**src/rtl/uart_cmd_engine.sv**
```systemverilog
// Host command engine: parses UART 'W'/'R'/'?' commands, drives the memory
// override port and returns response bytes through the TX handshake.
module uart_cmd_engine #(
  parameter int MEM_LATENCY = 1,
  parameter int TIMEOUT     = 2700000
) (
  input  logic        clk,
  input  logic        rst_n,
  input  logic        byteReady,
  input  logic [7:0]  dataIn,
  output logic        byteReadyOut,
  output logic [7:0]  dataOut,
  input  logic        byteSending,
  output logic        overrideMemControl,
  output logic        overrideMemRnW,
  output logic [15:0] overrideMemAddr,
  output logic [15:0] overrideMemDataIn,
  input  logic [15:0] overrideMemDataOut
);

  typedef enum logic [2:0] {
    IDLE, ADDR_H, ADDR_L, DATA_H, DATA_L, MEM, TX_REQ, TX_WAIT
  } state_t;

  localparam int TW = (TIMEOUT > 1) ? $clog2(TIMEOUT) : 1;
  localparam int MW = $clog2(MEM_LATENCY + 1);
  localparam logic [TW-1:0] TIMEOUT_LAST = TW'(TIMEOUT - 1);
  localparam logic [MW-1:0] MEM_LAST     = MW'(MEM_LATENCY);

  localparam logic [7:0] CMD_W    = 8'h57;
  localparam logic [7:0] CMD_R    = 8'h52;
  localparam logic [7:0] CMD_PING = 8'h3F;
  localparam logic [7:0] RSP_OK   = 8'h4B;
  localparam logic [7:0] RSP_PING = 8'h4D;

  state_t          stateReg, stateNext;
  logic            isWriteReg;
  logic            respPendingReg;
  logic [15:0]     addrReg;
  logic [15:0]     dataReg;
  logic [7:0]      rdLowReg;
  logic [7:0]      dataOutReg;
  logic [TW-1:0]   timeoutCntReg;
  logic [MW-1:0]   memCntReg;

  logic parsing, timedOut, memLast;

  assign parsing  = (stateReg == ADDR_H) || (stateReg == ADDR_L) ||
                    (stateReg == DATA_H) || (stateReg == DATA_L);
  // A byte landing on the timeout cycle wins over the abort.
  assign timedOut = parsing && !byteReady && (timeoutCntReg == TIMEOUT_LAST);
  assign memLast  = (memCntReg == MEM_LAST);

  always_ff @(posedge clk) begin
    if (!rst_n) stateReg <= IDLE;
    else        stateReg <= stateNext;
  end

  always_comb begin
    stateNext = stateReg;
    case (stateReg)
      IDLE: begin
        if (byteReady) begin
          if (dataIn == CMD_W || dataIn == CMD_R) stateNext = ADDR_H;
          else if (dataIn == CMD_PING)            stateNext = TX_REQ;
        end
      end
      ADDR_H:  if (timedOut) stateNext = IDLE; else if (byteReady) stateNext = ADDR_L;
      ADDR_L:  if (timedOut) stateNext = IDLE;
               else if (byteReady) stateNext = isWriteReg ? DATA_H : MEM;
      DATA_H:  if (timedOut) stateNext = IDLE; else if (byteReady) stateNext = DATA_L;
      DATA_L:  if (timedOut) stateNext = IDLE; else if (byteReady) stateNext = MEM;
      MEM:     if (memLast) stateNext = TX_REQ;
      TX_REQ:  if (byteSending) stateNext = TX_WAIT;
      TX_WAIT: if (!byteSending) stateNext = respPendingReg ? TX_REQ : IDLE;
      default: stateNext = IDLE;
    endcase
  end

  always_ff @(posedge clk) begin
    if (!rst_n) begin
      isWriteReg     <= 1'b0;
      respPendingReg <= 1'b0;
      addrReg        <= '0;
      dataReg        <= '0;
      rdLowReg       <= '0;
      dataOutReg     <= '0;
      timeoutCntReg  <= '0;
      memCntReg      <= '0;
    end else begin
      if (!parsing || byteReady) timeoutCntReg <= '0;
      else                       timeoutCntReg <= timeoutCntReg + 1'b1;

      if (stateReg == MEM) memCntReg <= memCntReg + 1'b1;
      else                 memCntReg <= '0;

      case (stateReg)
        IDLE: begin
          if (byteReady) begin
            isWriteReg     <= (dataIn == CMD_W);
            respPendingReg <= 1'b0;
            if (dataIn == CMD_PING) dataOutReg <= RSP_PING;
          end
        end
        ADDR_H: if (byteReady) addrReg[15:8] <= dataIn;
        ADDR_L: if (byteReady) addrReg[7:0]  <= dataIn;
        DATA_H: if (byteReady) dataReg[15:8] <= dataIn;
        DATA_L: if (byteReady) dataReg[7:0]  <= dataIn;
        MEM: begin
          if (memLast) begin
            if (isWriteReg) begin
              dataOutReg <= RSP_OK;
            end else begin
              dataOutReg     <= overrideMemDataOut[15:8];
              rdLowReg       <= overrideMemDataOut[7:0];
              respPendingReg <= 1'b1;
            end
          end
        end
        TX_WAIT: begin
          if (!byteSending && respPendingReg) begin
            dataOutReg     <= rdLowReg;
            respPendingReg <= 1'b0;
          end
        end
        default: ;
      endcase
    end
  end

  always_comb begin
    overrideMemControl = (stateReg == MEM);
    overrideMemRnW     = !((stateReg == MEM) && isWriteReg);
    overrideMemAddr    = addrReg;
    overrideMemDataIn  = dataReg;
    byteReadyOut       = (stateReg == TX_REQ);
    dataOut            = dataOutReg;
  end

endmodule

```
**config.mk**
```make
export PLATFORM = asap7
export DESIGN_NAME = uart_cmd_engine
export DESIGN_NICKNAME = d
export VERILOG_FILES = /design/src/rtl/uart_cmd_engine.sv
export SDC_FILE = /design/constraint.sdc
export NUM_CORES = 1
export LEC_CHECK = 0
export BUFFER_PORTS_ARGS = -buffer_cell BUFx2_ASAP7_75t_R
export CAP_MARGIN = 20
export CORE_ASPECT_RATIO = 1.25
export CORE_MARGIN = 2
export CORE_UTILIZATION = 50
export CORNER = TC
export CTS_CLUSTER_SIZE = 8
export DETAILED_ROUTE_END_ITERATION = 8
export MAX_ROUTING_LAYER = M5
export PLACE_DENSITY_LB_ADDON = 0.1
export SYNTH_ARGS = -nofsm -noshare
export SYNTH_HDL_FRONTEND = slang
export SYNTH_SLANG_ARGS = --single-unit
```
**constraint.sdc**
```tcl
# times in ps, capacitances in fF
create_clock -name clk -period 280 [get_ports clk]
set_input_delay 56 -clock clk [delete_from_list [all_inputs] [get_ports clk]]
set_output_delay 56 -clock clk [all_outputs]
set_load 10 [all_outputs]
```
**asap7_excerpts/config.mk**
```make
# From asap7/config.mk (excerpt)
# A value set with ?= is a default, which the design's own settings replace.
export DONT_USE_CELLS          = *x1p*_ASAP7* *xp*_ASAP7*
export DONT_USE_CELLS          += SDF* ICG*
export IO_PLACER_H             ?= M4
export IO_PLACER_V             ?= M5
export PLACE_DENSITY ?= 0.60
export MIN_ROUTING_LAYER       ?= M2
export MIN_CLK_ROUTING_LAYER   ?= M4
export MAX_ROUTING_LAYER       ?= M7
```
**asap7_excerpts/tech.lef**
```lef
# From asap7/lef/asap7_tech_1x_201209.lef (excerpt)
LAYER M2
  TYPE ROUTING ;
  DIRECTION HORIZONTAL ;
  WIDTH 0.018 ;
  PITCH 0.045 0.036 ;
END M2
LAYER M3
  TYPE ROUTING ;
  DIRECTION VERTICAL ;
  PITCH 0.036 ;
  WIDTH 0.018 ;
END M3
LAYER M4
  TYPE ROUTING ;
  DIRECTION HORIZONTAL ;
  PITCH 0.048 ;
  WIDTH 0.024 ;
END M4
LAYER M5
  TYPE ROUTING ;
  DIRECTION VERTICAL ;
  PITCH 0.048 ;
  WIDTH 0.024 ;
END M5
LAYER M6
  TYPE ROUTING ;
  DIRECTION HORIZONTAL ;
  PITCH 0.064 ;
  WIDTH 0.032 ;
END M6
LAYER M7
  TYPE ROUTING ;
  DIRECTION VERTICAL ;
  PITCH 0.064 ;
  WIDTH 0.032 ;
  TYPE ROUTING ;
  DIRECTION VERTICAL ;
END M7
# From asap7/lef/asap7sc7p5t_28_R_1x_220121a.lef (excerpt)
SITE asap7sc7p5t
  CLASS CORE ;
  SIZE 0.054 BY 0.270 ;
END asap7sc7p5t
```
**asap7_excerpts/setRC.tcl**
```tcl
# From asap7/setRC.tcl (excerpt)
# kohm/um and fF/um, for estimates until the routed wires are extracted.
set_layer_rc -layer M2 -resistance 4.62311E-02 -capacitance 1.84542E-01
set_layer_rc -layer M3 -resistance 3.63251E-02 -capacitance 1.53955E-01
set_layer_rc -layer M4 -resistance 2.03083E-02 -capacitance 1.89434E-01
set_layer_rc -layer M5 -resistance 1.93005E-02 -capacitance 1.71593E-01
set_layer_rc -layer M6 -resistance 1.18619E-02 -capacitance 1.76146E-01
set_layer_rc -layer M7 -resistance 1.25311E-02 -capacitance 1.47030E-01
set_wire_rc -signal -resistance 3.23151E-02 -capacitance 1.73323E-01
set_wire_rc -clock -resistance 5.13971E-02 -capacitance 1.44549E-01
```
**asap7_excerpts/cells.lib**
```liberty
/* Excerpt of the cell library that the flow read, with its values unchanged. Cells: for some kinds
   of gate, the type with the most instances after synthesis of the first run. Some cells of the
   worst setup path after synthesis of the first run are included. Some of that path's arcs have
   their delay table, with only the index points near the path's slews and loads. Of an arc's
   conditions, only those that set its delay on the path are kept. Further tables are examples, with
   their first few index points only. All files have the units and conditions of the first.
   Everything else is left out. */
/* asap7/lib/NLDM/asap7sc7p5t_INVBUF_RVT_TT_nldm_220122.lib.gz */
library (asap7sc7p5t_INVBUF_RVT_TT_nldm_211120) {
  delay_model : table_lookup;
  capacitive_load_unit (1,ff);
  leakage_power_unit : "1pW";
  time_unit : "1ps";
  voltage_unit : "1V";
  nom_temperature : 25;
  nom_voltage : 0.7;
  operating_conditions (PVT_0P7V_25C) {
    process : 1;
    temperature : 25;
    voltage : 0.7;
  }
  cell (INVx1_ASAP7_75t_R) {
    area : 0.04374;
    leakage_power () {
      value : 51.1588;
    }
    pin (Y) {
      direction : output;
      function : "!A";
      max_capacitance : 46.08;
    }
    pin (A) {
      direction : input;
      capacitance : 0.619928;
    }
  }
}
/* asap7/lib/NLDM/asap7sc7p5t_OA_RVT_TT_nldm_211120.lib.gz */
library (asap7sc7p5t_OA_RVT_TT_nldm_211120) {
  lu_table_template (delay_template_7x7_x1) {
    variable_1 : input_net_transition;
    variable_2 : total_output_net_capacitance;
  }
  power_lut_template (power_template_7x7_x1) {
    variable_1 : input_transition_time;
    variable_2 : total_output_net_capacitance;
  }
  cell (OA211x2_ASAP7_75t_R) {
    area : 0.11664;
    leakage_power () {
      value : 158.446;
    }
    pin (Y) {
      direction : output;
      function : "(A1 * B * C) + (A2 * B * C)";
      max_capacitance : 92.16;
      timing () {
        related_pin : "B";
        timing_sense : positive_unate;
        timing_type : combinational;
        when : "(A1 * !A2 * C)";
        cell_rise (delay_template_7x7_x1) {
          index_1 ("5, 10, 20");
          index_2 ("1.44, 2.88");
          values ( \
            "26.8818, 31.0281", \
            "28.1596, 32.3016", \
            "30.5514, 34.6914" \
          );
        }
      }
      internal_power () {
        related_pin : "C";
        when : "(!A1 * A2 * B)";
        rise_power (power_template_7x7_x1) {
          index_1 ("5, 10, 20");
          index_2 ("1.44, 2.88");
          values ( \
            "0.182451, 0.188444", \
            "0.18054, 0.186668", \
            "0.179179, 0.184837" \
          );
        }
      }
    }
    pin (A1) {
      direction : input;
      capacitance : 0.488092;
    }
    pin (A2) {
      direction : input;
      capacitance : 0.516908;
    }
    pin (B) {
      direction : input;
      capacitance : 0.393812;
    }
    pin (C) {
      direction : input;
      capacitance : 0.404454;
    }
  }
  cell (OAI21x1_ASAP7_75t_R) {
    area : 0.11664;
    pin (Y) {
      direction : output;
      function : "(!A1 * !A2) + (!B)";
      max_capacitance : 46.08;
      timing () {
        related_pin : "A2";
        timing_sense : negative_unate;
        timing_type : combinational;
        cell_rise (delay_template_7x7_x1) {
          index_1 ("20, 40, 80");
          index_2 ("0.72, 1.44, 2.88");
          values ( \
            "14.1583, 17.2087, 22.8561", \
            "17.7709, 21.4119, 27.9083", \
            "22.9054, 27.3503, 35.5232" \
          );
        }
      }
    }
    pin (A1) {
      direction : input;
      capacitance : 1.1124;
    }
    pin (A2) {
      direction : input;
      capacitance : 0.952497;
    }
    pin (B) {
      direction : input;
      capacitance : 1.25069;
    }
  }
}
/* asap7/lib/NLDM/asap7sc7p5t_SEQ_RVT_TT_nldm_220123.lib */
library (asap7sc7p5t_SEQ_RVT_TT_nldm_220123) {
  lu_table_template (delay_template_7x7) {
    variable_1 : input_net_transition;
    variable_2 : total_output_net_capacitance;
  }
  power_lut_template (passive_power_template_7x1) {
    variable_1 : input_transition_time;
  }
  cell (DFFHQNx1_ASAP7_75t_R) {
    area : 0.2916;
    leakage_power () {
      value : 229.737;
    }
    pin (QN) {
      direction : output;
      function : "IQN";
      max_capacitance : 46.08;
      timing () {
        related_pin : "CLK";
        timing_sense : non_unate;
        timing_type : rising_edge;
        cell_fall (delay_template_7x7) {
          index_1 ("5, 10");
          index_2 ("2.88, 5.76");
          values ( \
            "58.9449, 71.3712", \
            "60.6831, 73.1098" \
          );
        }
      }
    }
    pin (CLK) {
      direction : input;
      capacitance : 0.474736;
      internal_power () {
        when : "(!D * !QN)";
        fall_power (passive_power_template_7x1) {
          index_1 ("5, 10, 20");
          values ( \
            "0.573837, 0.570405, 0.564506" \
          );
        }
      }
    }
    pin (D) {
      direction : input;
      capacitance : 0.558822;
    }
    ff (IQN,IQNN) {
      clocked_on : "CLK";
      next_state : "!D";
    }
  }
}
/* asap7/lib/NLDM/asap7sc7p5t_SIMPLE_RVT_TT_nldm_211120.lib.gz */
library (asap7sc7p5t_SIMPLE_RVT_TT_nldm_211120) {
  lu_table_template (delay_template_7x7_x1) {
    variable_1 : input_net_transition;
    variable_2 : total_output_net_capacitance;
  }
  cell (AND3x1_ASAP7_75t_R) {
    area : 0.08748;
    leakage_power () {
      value : 100.76;
    }
    pin (Y) {
      direction : output;
      function : "(A * B * C)";
      max_capacitance : 46.08;
    }
    pin (A) {
      direction : input;
      capacitance : 0.589755;
    }
    pin (B) {
      direction : input;
      capacitance : 0.553015;
    }
    pin (C) {
      direction : input;
      capacitance : 0.55229;
    }
  }
  cell (NAND2x1_ASAP7_75t_R) {
    area : 0.08748;
    leakage_power () {
      value : 91.2355;
    }
    pin (Y) {
      direction : output;
      function : "(!A) + (!B)";
      max_capacitance : 46.08;
    }
    pin (A) {
      direction : input;
      capacitance : 0.990183;
    }
    pin (B) {
      direction : input;
      capacitance : 0.990331;
    }
  }
  cell (OR3x1_ASAP7_75t_R) {
    area : 0.08748;
    pin (Y) {
      direction : output;
      function : "(A) + (B) + (C)";
      max_capacitance : 46.08;
      timing () {
        related_pin : "C";
        timing_sense : positive_unate;
        timing_type : combinational;
        cell_fall (delay_template_7x7_x1) {
          index_1 ("20, 40");
          index_2 ("2.88, 5.76");
          values ( \
            "40.6799, 50.9759", \
            "44.4442, 54.7112" \
          );
        }
      }
    }
    pin (A) {
      direction : input;
      capacitance : 0.591509;
    }
    pin (B) {
      direction : input;
      capacitance : 0.553062;
    }
    pin (C) {
      direction : input;
      capacitance : 0.553348;
    }
  }
  cell (OR3x2_ASAP7_75t_R) {
    area : 0.10206;
    pin (Y) {
      direction : output;
      function : "(A) + (B) + (C)";
      max_capacitance : 92.16;
      timing () {
        related_pin : "C";
        timing_sense : positive_unate;
        timing_type : combinational;
        cell_fall (delay_template_7x7_x1) {
          index_1 ("20, 40, 80");
          index_2 ("2.88, 5.76");
          values ( \
            "42.3487, 48.9779", \
            "46.2295, 52.843", \
            "52.4161, 59.243" \
          );
        }
      }
    }
    pin (A) {
      direction : input;
      capacitance : 0.59146;
    }
    pin (B) {
      direction : input;
      capacitance : 0.551112;
    }
    pin (C) {
      direction : input;
      capacitance : 0.58047;
    }
  }
  cell (OR5x1_ASAP7_75t_R) {
    area : 0.11664;
    pin (Y) {
      direction : output;
      function : "(A) + (B) + (C) + (D) + (E)";
      max_capacitance : 46.08;
      timing () {
        related_pin : "A";
        timing_sense : positive_unate;
        timing_type : combinational;
        cell_fall (delay_template_7x7_x1) {
          index_1 ("20, 40, 80");
          index_2 ("1.44, 2.88, 5.76");
          values ( \
            "44.2094, 51.4692, 63.3391", \
            "49.4377, 56.6735, 68.7139", \
            "58.7202, 66.1094, 78.1715" \
          );
        }
      }
    }
    pin (A) {
      direction : input;
      capacitance : 0.516661;
    }
    pin (B) {
      direction : input;
      capacitance : 0.469667;
    }
    pin (C) {
      direction : input;
      capacitance : 0.468006;
    }
    pin (D) {
      direction : input;
      capacitance : 0.468636;
    }
    pin (E) {
      direction : input;
      capacitance : 0.505944;
    }
  }
}
```
The excerpt's cells in the synthesized netlist of the first run
Cells by type
  DFFHQNx1: number 76, area of all instances 22.162 sq um
  INVx1: number 65, area of all instances 2.843 sq um
  NAND2x1: number 64, area of all instances 5.599 sq um
  OA211x2: number 51, area of all instances 5.949 sq um
  AND3x1: number 25, area of all instances 2.187 sq um
  OR3x1: number 13, area of all instances 1.137 sq um
  OAI21x1: number 11, area of all instances 1.283 sq um
  OR5x1: number 7, area of all instances 0.816 sq um
  OR3x2: number 1, area of all instances 0.102 sq um
  other types (24): number 86, area of all instances 9.156 sq um
  total: number 399, area of all instances 51.234 sq um

Worst setup path after synthesis of the first run, arc by arc
OpenSTA, ideal clock, no wires.
Start of the path
  path type: reg2reg
  clock arrival at the launching flip-flop: 0.0 ps
Arcs
  DFFHQNx1: timing arc CLK -> QN, edge in and out rise -> fall, input slew 0.0 ps, fanout 5, load 3.71 fF, arc delay 60.8 ps
  OR5x1: timing arc A -> Y, edge in and out fall -> fall, input slew 40.2 ps, fanout 5, load 3.43 fF, arc delay 59.0 ps
  OR3x2: timing arc C -> Y, edge in and out fall -> fall, input slew 35.1 ps, fanout 7, load 4.66 fF, arc delay 49.4 ps
  OR3x1: timing arc C -> Y, edge in and out fall -> fall, input slew 25.6 ps, fanout 7, load 4.63 fF, arc delay 48.0 ps
  OR3x1: timing arc C -> Y, edge in and out fall -> fall, input slew 37.6 ps, fanout 3, load 3.01 fF, arc delay 44.5 ps
  OAI21x1: timing arc A2 -> Y, edge in and out fall -> rise, input slew 27.3 ps, fanout 1, load 0.39 fF, arc delay 14.0 ps
  OA211x2: timing arc B -> Y, edge in and out rise -> rise, input slew 17.2 ps, fanout 1, load 0.56 fF, arc delay 27.3 ps
End of the path
  data arrival time: 303.0 ps
  required time: 259.8 ps
  path slack: -43.2 ps

==> summary.txt, run 1 <==
Power
  – Leakage dissipation: 67.75 nW
  – P per Cell Area: 17940 nW/um^2
  – Total power: 0.001183 W
  – Peak VDD IR: 0.006236 V

GRT
  – GRT Total Usage: 8.649%
  – Number of global-route vias before repair: 3569
  – GRT Residual Overflow: 0
  – Global-route wire length before repair: 1710 um
  – Largest net degree at the start of global routing: 55

Clock tree
  – Num CTS Buffers: 9
  – CTS Sinks: 76
  – Reg clk slew, reported paths: 25 ps
  – CTS tree: done
  – Root buf cell: BUFx4
  – # H-tree levels: 3
  – CTS Hold Buffers Added: 0
  – Clock Latency Late Sink: 63 ps
  – Max clock buf depth: 2

STA
  – Fin crit share: 106.0%
  – Minimum clock period: 296.7 ps
  – # setup viols final: 21
  – PnR worst setup slack: -16.67 ps
  – Slew HR: 55.69%
  – Clock Skews: 3.923 ps
  – Worst slew pin tran: 141.8 ps
  – RSZ-0062 raised after global routing: true
  – Fmax: 3371 MHz
  – Hold Vio Cnt, Final: 0
  – Slew Limit Fails: 0
  – Final setup TNS: -199.1 ps

Die
  – Die height: 15.32 um
  – Die X: 13.05 um
  – Initial Utilization: 51.63%
  – Die ar.: 199.9 sq um
  – Core box area: 99.23 sq um
  – Rows: 41
  – # IOs: 71

Synthesis
  – Cell area after synthesis: 51.23 sq um
  – Commonest cells in the netlist: 76 x DFFHQNx1, 65 x INVx1, 64 x NAND2x1, 51 x OA211x2, 25 x AND3x1
  – Flops & latches, synth: 76
  – Ys flop type: DFFHQNx1
  – Synth unique cells: 33
  – Synth area leader: DFFHQNx1
  – Synth top area cells: DFFHQNx1 43%, OA211x2 12%, NAND2x1 11%
  – Cells after Synth: 399
  – Synth warnings: 1
  – Average size of a mapped cell: 0.1284 sq um
  – Share of Yosys cell area claimed by the top area cell type: 43.26%
  – Most numerous cell in the Yosys netlist: DFFHQNx1
  – Post-synthesis sequential area ratio: 43.26%
  – Syn Nets: 427
  – Ys async rst share: 0%

Cells and area
  – Area used by multi-input combinational logic: 25.18 sq um
  – Area Overhead vs Synth: 28.74%
  – FF/Latch Area: 22.19 sq um
  – NumNets Final: 548
  – Number of diodes: 0
  – Fillers: 572
  – Ratio of cells with drive above 1 in the final layout: 46.67%

Run status
  – Failing checks: negative setup slack
  – Outcome: finished, violations left

Drt
  – First DRT Iteration DRCs: 131
  – Drt via density: 6.277
  – Final ANT Viol Nets: 0
  – Drt first pass iters: 3
  – Via count: 3810
  – Routed WL per cell: 1.791 um
  – Drt drc: 0
  – Detailed-route wire length: 1087 um

Worst setup path
  – Crit Path Class: register to register
  – WP data arrival: 348 ps
  – Worst Path Max Fanout: 5
  – Crit path launch type: register
  – Setup slack, reg-to-reg: -17 ps
  – Req. time, crit path: 331 ps
  – CP endpoint kind: register

Placement
  – Post-Place Worst Slack: -21.76 ps
  – GPL Wtd Cong: 0.5781
  – Port bufs: 70
  – Dpl hpwl: 792.7 um

Min path
  – Worst hold path type: input port to register

Flow run
  – Maxcap violations: 0
[path summary, 6_finish.rpt]
check | end | cells past startpoint | from
worst min register to register | memCntReg | 1 | memCntReg
worst max register to register | timeoutCntReg[12] | 6 | timeoutCntReg[0]
worst min-delay path | rdLowReg[7] | 2 | overrideMemDataOut[7]
worst max-delay path | timeoutCntReg[12] | 6 | timeoutCntReg[0]
[where the power goes]
group / internal, W / leakage, nW / switching [W]
clock: 0.000146 / 2.92 / 0.000110
sequential: 0.000391 / 16.8 / 0.0000300
combinational: 0.000210 / 48.0 / 0.000295
total: 0.000748 / 67.8 / 0.000435
[placed cells by master (no fill, tap or decap), types with 3 or more instances in the layout]
master / instances
NOR2x1: 3
BUFx6f: 7
AND3x1: 25
AO32x1: 6
NAND2x2: 6
OR2x2: 6
NAND2x1: 59
BUFx4: 9
XOR2x2: 6
XNOR2x2: 3
AND4x1: 3
OA211x2: 51
INVx1: 63
OA21x2: 4
BUFx2: 70
DFFHQNx1: 74
BUFx3: 56
AO21x1: 5
BUFx10: 3
AND2x2: 9
OR5x1: 7
OAI21x1: 11
OR3x1: 12
[metal layers]
metal	vias to the layer above	share of wire, %	wire length (um)	GRT usage (%)
M4	47	8.5	92	2.445
M2	2005	39	423	14.55
M7	-	0	0	-
M3	171	48	523	12.86
M1	1587	-	-	-
M6	0	0	0	-
M5	0	4.3	47	2.575
[through the flow]
stage	area (sq um)	hold WS, ps	std cells	util, %
floorplan	51.47	55.61	399	-
global placement	61.64	60.10	577	62.12
detailed placement	61.64	60.12	577	62.12
CTS	65.27	19.57	603	65.78
global route	65.96	17.00	607	66.47
finish	65.96	21.21	607	66.47
[layout make-up]
cell class,count,share of cell area [%]
Clock inverter,1,0.1105
Timing Repair Buffer,132,16.89
Tap cell,82,3.625
Multi-Input combinational cell,236,38.17
Sequential cell,76,33.64
Clock buffer,15,3.205
Inverter,65,4.355
[critical path, cell delays in order, from the launching register on]
cell      delay, ps
DFFHQNx1         55
OR5x1            56
OR3x2            44
OR3x2            44
OR3x1            43
OAI21x1          15
OA211x2          28
[kinds of logic after synthesis]
family | after synthesis | synth area share, %
AND/OR/NAND/NOR | 141 | 25.27
buffers and inverters | 87 | 8.680
AO/OA/AOI/OAI | 85 | 19.64
flip-flops | 76 | 43.26
XOR/XNOR | 10 | 3.159
[sequential cells by signal (all words and copies together), names as in the netlist]
register,flops
overrideMemAddr,16
memCntReg,1
rdLowReg,8
timeoutCntReg,22
dataOut,8
stateReg,3
isWriteReg,1
overrideMemDataIn,16
respPendingReg,1
[what timing repair did]
action / CTS / global route
gates cloned: 0 / 1
setup endpoints to repair: 19 / 30
resized for setup: 17 / 7
setup buffers: 10 / 3
hold endpoints to repair: 0 / 0
pin swaps: 13 / 11
No activity file was read; power rests on OpenSTA's default activity.
==> inputs of run 2 (changes only) <==
BUFFER_PORTS_ARGS = default   (was -buffer_cell BUFx2_ASAP7_75t_R)
DONT_BUFFER_PORTS = 1   (was default)
==> run 2 against run 1 <==
  * The run still ends with negative setup slack unresolved
  * Register-to-register slack worse by 3 ps
  * Sequential cell count unchanged
  * Global-route usage shrank 0.086 points
  * Core utilization decreased by 4.8 points
  * Clock skew is 0.091 ps higher
  * Die area unchanged
  * Final area shrank 7.3%
  * Final cell count fell by 11%
  * Via count decreased by 6.9%
  * Combinational power shrank 4%
  * Critical path type unchanged
  * Largest cell class unchanged
==> summary.txt, run 2 (synthesis results as in run 1) <==
Run status
  – Outcome: finished, violations left
  – Failing checks: negative setup slack

Drt
  – M4 wire len: 105 um (+14%)
  – Via count: 3547 (-6.9%)
  – M3 wire len: 495 um (-5.4%)
  – Detailed-route wire length: 1078 um (-0.83%)
  – Final ANT Viol Nets: 0 (unchanged)
  – WL M2: 412 um (-2.6%)
  – Drt drc: 0 (unchanged)
  – Drt first pass iters: 3 (unchanged)
  – First DRT Iteration DRCs: 81 (-38%)
  – Drt via density: 6.581 (+4.8%)
  – Routed WL per cell: 2.000 um (+12%)

Die
  – Die height: 15.32 um (unchanged)
  – Die X: 13.05 um (unchanged)
  – Core box area: 99.23 sq um (unchanged)
  – Rows: 41 (unchanged)
  – # IOs: 71 (unchanged)
  – Initial Utilization: 51.63% (unchanged)
  – Die ar.: 199.9 sq um (unchanged)

Clock tree
  – Max clock buf depth: 2 (unchanged)
  – Root buf cell: BUFx4
  – Num CTS Buffers: 9 (unchanged)
  – Clock Latency Late Sink: 63 ps (about the same)
  – CTS Sinks: 76 (unchanged)
  – Reg clk slew, reported paths: 24 ps (about the same)
  – # H-tree levels: 3 (unchanged)
  – CTS tree: done

Placement
  – Placed inst area: 56.98 sq um (-7.6%)
  – GPL Wtd Cong: 0.5739 (-0.73%)
  – Post-Place Worst Slack: -21.33 ps (+0.4242 ps)
  – Dpl hpwl: 758 um (-4.4%)
  – Port bufs: 0 (-100%)

Cells and area
  – Finished Cell Area: 61.18 sq um (-7.3%)
  – NumNets Final: 482 (-12%)
  – Max FFs per register: 22 (unchanged)
  – Commonest cells after routing, fill and taps aside: 75 x DFFHQNx1, 63 x INVx1, 62 x NAND2x1
  – Largest Register: timeoutCntReg
  – Area Overhead vs Synth: 19.41%
  – Commonest non-fill, non-tap cell in the layout: DFFHQNx1
  – Number of diodes: 0 (unchanged)
  – Ratio of cells with drive above 1 in the final layout: 37.86% (-8.8 points)
  – Fillers: 552 (-3.5%)

Worst setup path
  – Reg2reg start: timeoutCntReg[0]
  – Slowest cell on crit path: OR5x1
  – Setup slack, reg-to-reg: -20 ps (-3 ps)
  – Req. time, crit path: 330 ps (about the same)
  – CP endpoint kind: register
  – WP data arrival: 350 ps (+2 ps)
  – Crit-path cells: OR5x1, OR3x2, OR3x2, OR3x1, OAI21x1, OA211x2
  – Worst Path Max Fanout: 5 (unchanged)
  – Most numerous cell on the critical path: OR3x2
  – Reg2reg path depth: 6 (unchanged)
  – Crit path launch type: register
  – Max stage delay on crit path: 56 ps (about the same)
  – Crit Path Class: register to register
  – Reg2Reg Capture Point: timeoutCntReg[12]

STA
  – Fmax: 3337 MHz (-1.0%)
  – Fin crit share: 107.0% (+1.1 points)
  – Hold Vio Cnt, Final: 0 (unchanged)
  – Clock Skews: 4.014 ps (+0.09103 ps)
  – Worst slew pin tran: 102.7 ps (-39.08 ps)
  – Minimum clock period: 299.7 ps (+3.022 ps)
  – Slew HR: 67.91% (+12 points)
  – # setup viols final: 11 (-48%)
  – Final setup TNS: -112.9 ps (+86.17 ps)
  – PnR worst setup slack: -19.69 ps (-3.022 ps)
  – Slew Limit Fails: 0 (unchanged)
  – RSZ-0062 raised after global routing: true

Power
  – P per Cell Area: 18360 nW/um^2 (+2.4%)
  – Leakage dissipation: 62.01 nW (-8.5%)
  – Peak VDD IR: 0.006457 V (+3.5%)

Min path
  – Worst hold path type: input port to register
  – Hold Crit Start: overrideMemDataOut[6]
  – Hold EP: rdLowReg[6]
  – Hold Path Cell Cnt: 1 (-1)

GRT
  – GRT Total Usage: 8.563% (-0.086 points)
  – Global-route wire length before repair: 1687 um (-1.3%)
  – Largest net degree at the start of global routing: 54 (-1.8%)
  – GRT Residual Overflow: 0 (unchanged)
  – Number of global-route vias before repair: 3441 (-3.6%)

Flow run
  – Maxcap violations: 0 (unchanged)
==> run 2: layout make-up <==
cell class | count | area [sq um] | area share [%]
Clock buffer | 14 | 1.720 | 2.812
Inverter | 65 | 2.931 | 4.790
Multi-Input combinational cell | 237 | 25.34 | 41.42
Sequential cell | 76 | 22.18 | 36.25
Tap cell | 82 | 2.391 | 3.908
Timing Repair Buffer | 65 | 6.619 | 10.82
==> run 2: worst max-delay path by stage <==
stage	endpoint	slack [ps]	from
global route	stateReg[1]	-24	timeoutCntReg[2]
CTS	timeoutCntReg[12]	-16	timeoutCntReg[0]
floorplan	timeoutCntReg[12]	-40	timeoutCntReg[0]
detailed placement	timeoutCntReg[12]	-21	timeoutCntReg[3]
finish	timeoutCntReg[12]	-20	timeoutCntReg[0]
global placement	timeoutCntReg[12]	-17	timeoutCntReg[4]
==> run 2: worst max-delay path: cells and delay by family, from the launching register on <==
| kind | cells | cell delay [ps] |
|---|---|---|
| AO/OA/AOI/OAI | 2 | 43 |
| flip-flops | 1 | 55 |
| AND/OR/NAND/NOR | 4 | 189 |
==> run 2: what timing repair did <==
item	4_1_cts	5_1_grt
resized for setup	9	13
gates cloned	0	1
setup buffers	13	2
hold buffers	2	0
pin swaps	14	15
hold endpoints to repair	6	0
setup endpoints to repair	12	31
==> run 2: through the flow <==
step / instances / hold slack [ps] / power, W / utilization [%]
6_report: 539 / 5.031 / 0.001123 / 61.65
5_1_grt: 539 / 0.5509 / 0.001160 / 61.65
4_1_cts: 537 / 1.686 / 0.001114 / 60.96
3_5_place_dp: 508 / 59.62 / 0.0008792 / 57.42
3_3_place_gp: 508 / 58.92 / 0.0008777 / 57.42
2_1_floorplan: 399 / 55.61 / 0.0007954 / -
==> run 2: power by group <==
| group | internal, W | switching [W] |
|---|---|---|
| sequential | 0.000391 | 0.0000276 |
| combinational | 0.000201 | 0.000286 |
| clock | 0.000112 | 0.000106 |
| total | 0.000704 | 0.000419 |
==> run 2: layer usage <==
| layer | global-route usage [%] | part of all wire (%) |
|---|---|---|
| M2 | 14.04 | 38 |
| M3 | 12.39 | 46 |
| M4 | 2.890 | 9.7 |
| M5 | 2.943 | 6.0 |
| M6 | - | 0 |
| M7 | - | 0 |
==> inputs of run 3 (changes only) <==
--- a/config.mk
+++ b/config.mk
@@ -7,4 +7,3 @@
 export LEC_CHECK = 0
-export CAP_MARGIN = 20
-export CORE_ASPECT_RATIO = 1.25
+export CORE_ASPECT_RATIO = 0.8
 export CORE_MARGIN = 2
==> constraint.sdc (replaced) <==
# times in ps, capacitances in fF
create_clock -name clk -period 280 [get_ports clk]
set_input_delay 14 -clock clk [delete_from_list [all_inputs] [get_ports clk]]
set_output_delay 14 -clock clk [all_outputs]
set_load 10 [all_outputs]
==> run 3 against run 2 <==
  * The run still ends with negative setup slack unresolved
  * Sequential power barely moved
  * Routed wire length grew 10%
  * Combinational power decreased by 1%
  * Fmax fell by 0.75%
  * Largest cell class unchanged
==> summary.txt, run 3 (synthesis results as in run 1) <==
Clock tree
  – Max clock buf depth: 2 (unchanged)
  – # H-tree levels: 3 (unchanged)
  – CTS Sinks: 76 (unchanged)
  – Clock Latency Late Sink: 63 ps (about the same)
  – Root buf cell: BUFx4
  – CTS tree: done
  – Num CTS Buffers: 9 (unchanged)
  – Reg clk slew, reported paths: 24 ps (about the same)

Placement
  – Port bufs: 0 (unchanged)
  – Dpl hpwl: 769.3 um (+1.5%)
  – Post-Place Worst Slack: -23.99 ps (-2.659 ps)
  – GPL Wtd Cong: 0.6184 (+7.8%)

Worst setup path
  – Req. time, crit path: 332 ps (about the same)
  – Crit path launch type: register
  – Worst Path Max Fanout: 7 (+2)
  – Buf/Inv on CP: 0 (unchanged)
  – Slowest cell on crit path: OR5x1
  – Most numerous cell on the critical path: OR3x2
  – CP endpoint kind: register
  – Max stage delay on crit path: 56 ps (about the same)
  – WP data arrival: 354 ps (+3 ps)
  – Crit Path Class: register to register
  – Largest delay share family, worst path: simple AND/OR/NAND/NOR gates
  – Crit-path cells: OR5x1, OR3x2, OR3x2, OR3x1, OAI21x1, OA211x2

STA
  – PnR worst setup slack: -21.97 ps (-2.275 ps)
  – Worst slew pin tran: 196.3 ps (+93.63 ps)
  – Fin crit share: 107.8% (+0.81 points)
  – Minimum clock period: 302.0 ps (+2.275 ps)
  – # setup viols final: 9 (-2)
  – RSZ-0062 raised after global routing: true
  – Hold Vio Cnt, Final: 0 (unchanged)
  – Fmax: 3312 MHz (-0.75%)
  – Clock Skews: 3.981 ps (-0.03278 ps)
  – Final setup TNS: -113.3 ps (-0.3660 ps)
  – Slew Limit Fails: 0 (unchanged)
  – Slew HR: 38.65% (-29 points)

Drt
  – Drt drc: 0 (unchanged)
  – Routed WL per cell: 2.057 um (+2.9%)
  – Final ANT Viol Nets: 0 (unchanged)
  – Drt via density: 6.856 (+4.2%)
  – Drt first pass iters: 4 (+1)
  – Via count: 3963 (+12%)
  – Detailed-route wire length: 1189 um (+10%)
  – First DRT Iteration DRCs: 129 (+59%)

Cells and area
  – Fillers: 500 (-9.4%)
  – FF/Latch Area: 22.16 sq um (about the same)
  – Largest Register: timeoutCntReg
  – Number of diodes: 0 (unchanged)
  – Ratio of cells with drive above 1 in the final layout: 44.36% (+6.5 points)
  – Area used by multi-input combinational logic: 25.24 sq um (-0.40%)
  – Max FFs per register: 22 (unchanged)
  – Area Overhead vs Synth: 25.95%
  – Commonest non-fill, non-tap cell in the layout: DFFHQNx1
  – Commonest cells after routing, fill and taps aside: 76 x DFFHQNx1, 67 x BUFx2, 65 x INVx1
  – NumNets Final: 537 (+11%)

GRT
  – M3 usage: 13.39% (+1.0 points)
  – Grt M2 use: 16.14% (+2.1 points)
  – GRT Total Usage: 9.547% (+0.98 points)
  – GRT Residual Overflow: 0 (unchanged)
  – Number of global-route vias before repair: 3675 (+6.8%)
  – Largest net degree at the start of global routing: 57 (+5.6%)
  – Routing usage on M4: 4.045% (+1.2 points)
  – Global-route wire length before repair: 1835 um (+8.8%)
  – GRT busiest layer: M2

Die
  – Die height: 13.05 um (-15%)
  – Die ar.: 199.9 sq um (about the same)
  – Core box area: 97.04 sq um (-2.2%)
  – Die X: 15.32 um (+17%)
  – Initial Utilization: 52.79% (+1.2 points)
  – Rows: 32 (-22%)
  – # IOs: 71 (unchanged)

Power
  – Peak VDD IR: 0.01342 V (+110%)
  – Leakage dissipation: 64.58 nW (+4.1%)
  – Total power: 0.001186 W (+5.6%)
  – P per Cell Area: 18380 nW/um^2 (about the same)

Flow run
  – Maxcap violations: 0 (unchanged)

Run status
  – Outcome: finished, violations left
  – Failing checks: negative setup slack

Min path
  – Worst hold path type: input port to register
## run 3: cell types whose count changed in the layout (fill, tap and decap cells not counted), moves of 2 or more
cell / delta
INVx4: -2
BUFx6f: -6
INVx1: +2
BUFx2: +64
BUFx24: +2
## run 3: worst paths after layout
path                                       startpoint                 to  slack, ps  cells after the start
worst max register to register       timeoutCntReg[3]  timeoutCntReg[12]        -22                      6
worst max-delay path                 timeoutCntReg[3]  timeoutCntReg[12]        -22                      6
worst min register to register              memCntReg          memCntReg         59                      1
worst min-delay path            overrideMemDataOut[9]         dataOut[1]          4                      3
## run 3: repair_timing
action | CTS | global route
hold buffers | 59 | 5
endpoints found under the setup margin | 21 | 33
gates cloned | 1 | 1
setup buffers | 5 | 2
pin swaps | 13 | 11
resized for setup | 1 | 8
endpoints found under the hold margin | 58 | 5
## run 3: stage by stage
stage	instances	hold WS, ps	area [sq um]	util (%)
after detailed placement	490	26.61	56.34	58.05
after global placement	490	26.02	56.34	58.05
final	578	3.559	64.53	66.50
after global routing	578	0.1521	64.53	66.50
after floorplan	399	23.42	51.41	-
after CTS	571	0.6274	63.76	65.70
## run 3: cell type report
type / instances / share of cell area (%)
Multi-Input combinational cell: 237 / 39.11
Sequential cell: 76 / 34.34
Timing Repair Buffer: 120 / 15.43
Inverter: 65 / 4.406
Clock buffer: 16 / 3.818
Tap cell: 64 / 2.892
## run 3: routing by layer
| layer | share of wire, % | wire length [um] | vias to the layer above |
|---|---|---|---|
| M1 | - | - | 1568 |
| M2 | 41 | 482 | 2090 |
| M3 | 44 | 520 | 253 |
| M4 | 11 | 133 | 52 |
| M5 | 4.4 | 52 | 0 |
| M6 | 0 | 0 | 0 |
| M7 | 0 | 0 | - |
## run 3: where the power goes
part / total [W] / internal [W] / switching (W)
logic: 0.000482 / 0.000192 / 0.000289
registers: 0.000419 / 0.000390 / 0.0000285
clock network: 0.000286 / 0.000172 / 0.000114
total: 0.00119 / 0.000754 / 0.000432
## run 3: worst register-to-register path: cells and delay by family, from the launching register on
kind,cells,stage delay [ps]
DFF,1,56
AOI/OAI and AO/OA,2,42
and+or+nand+nor,4,192
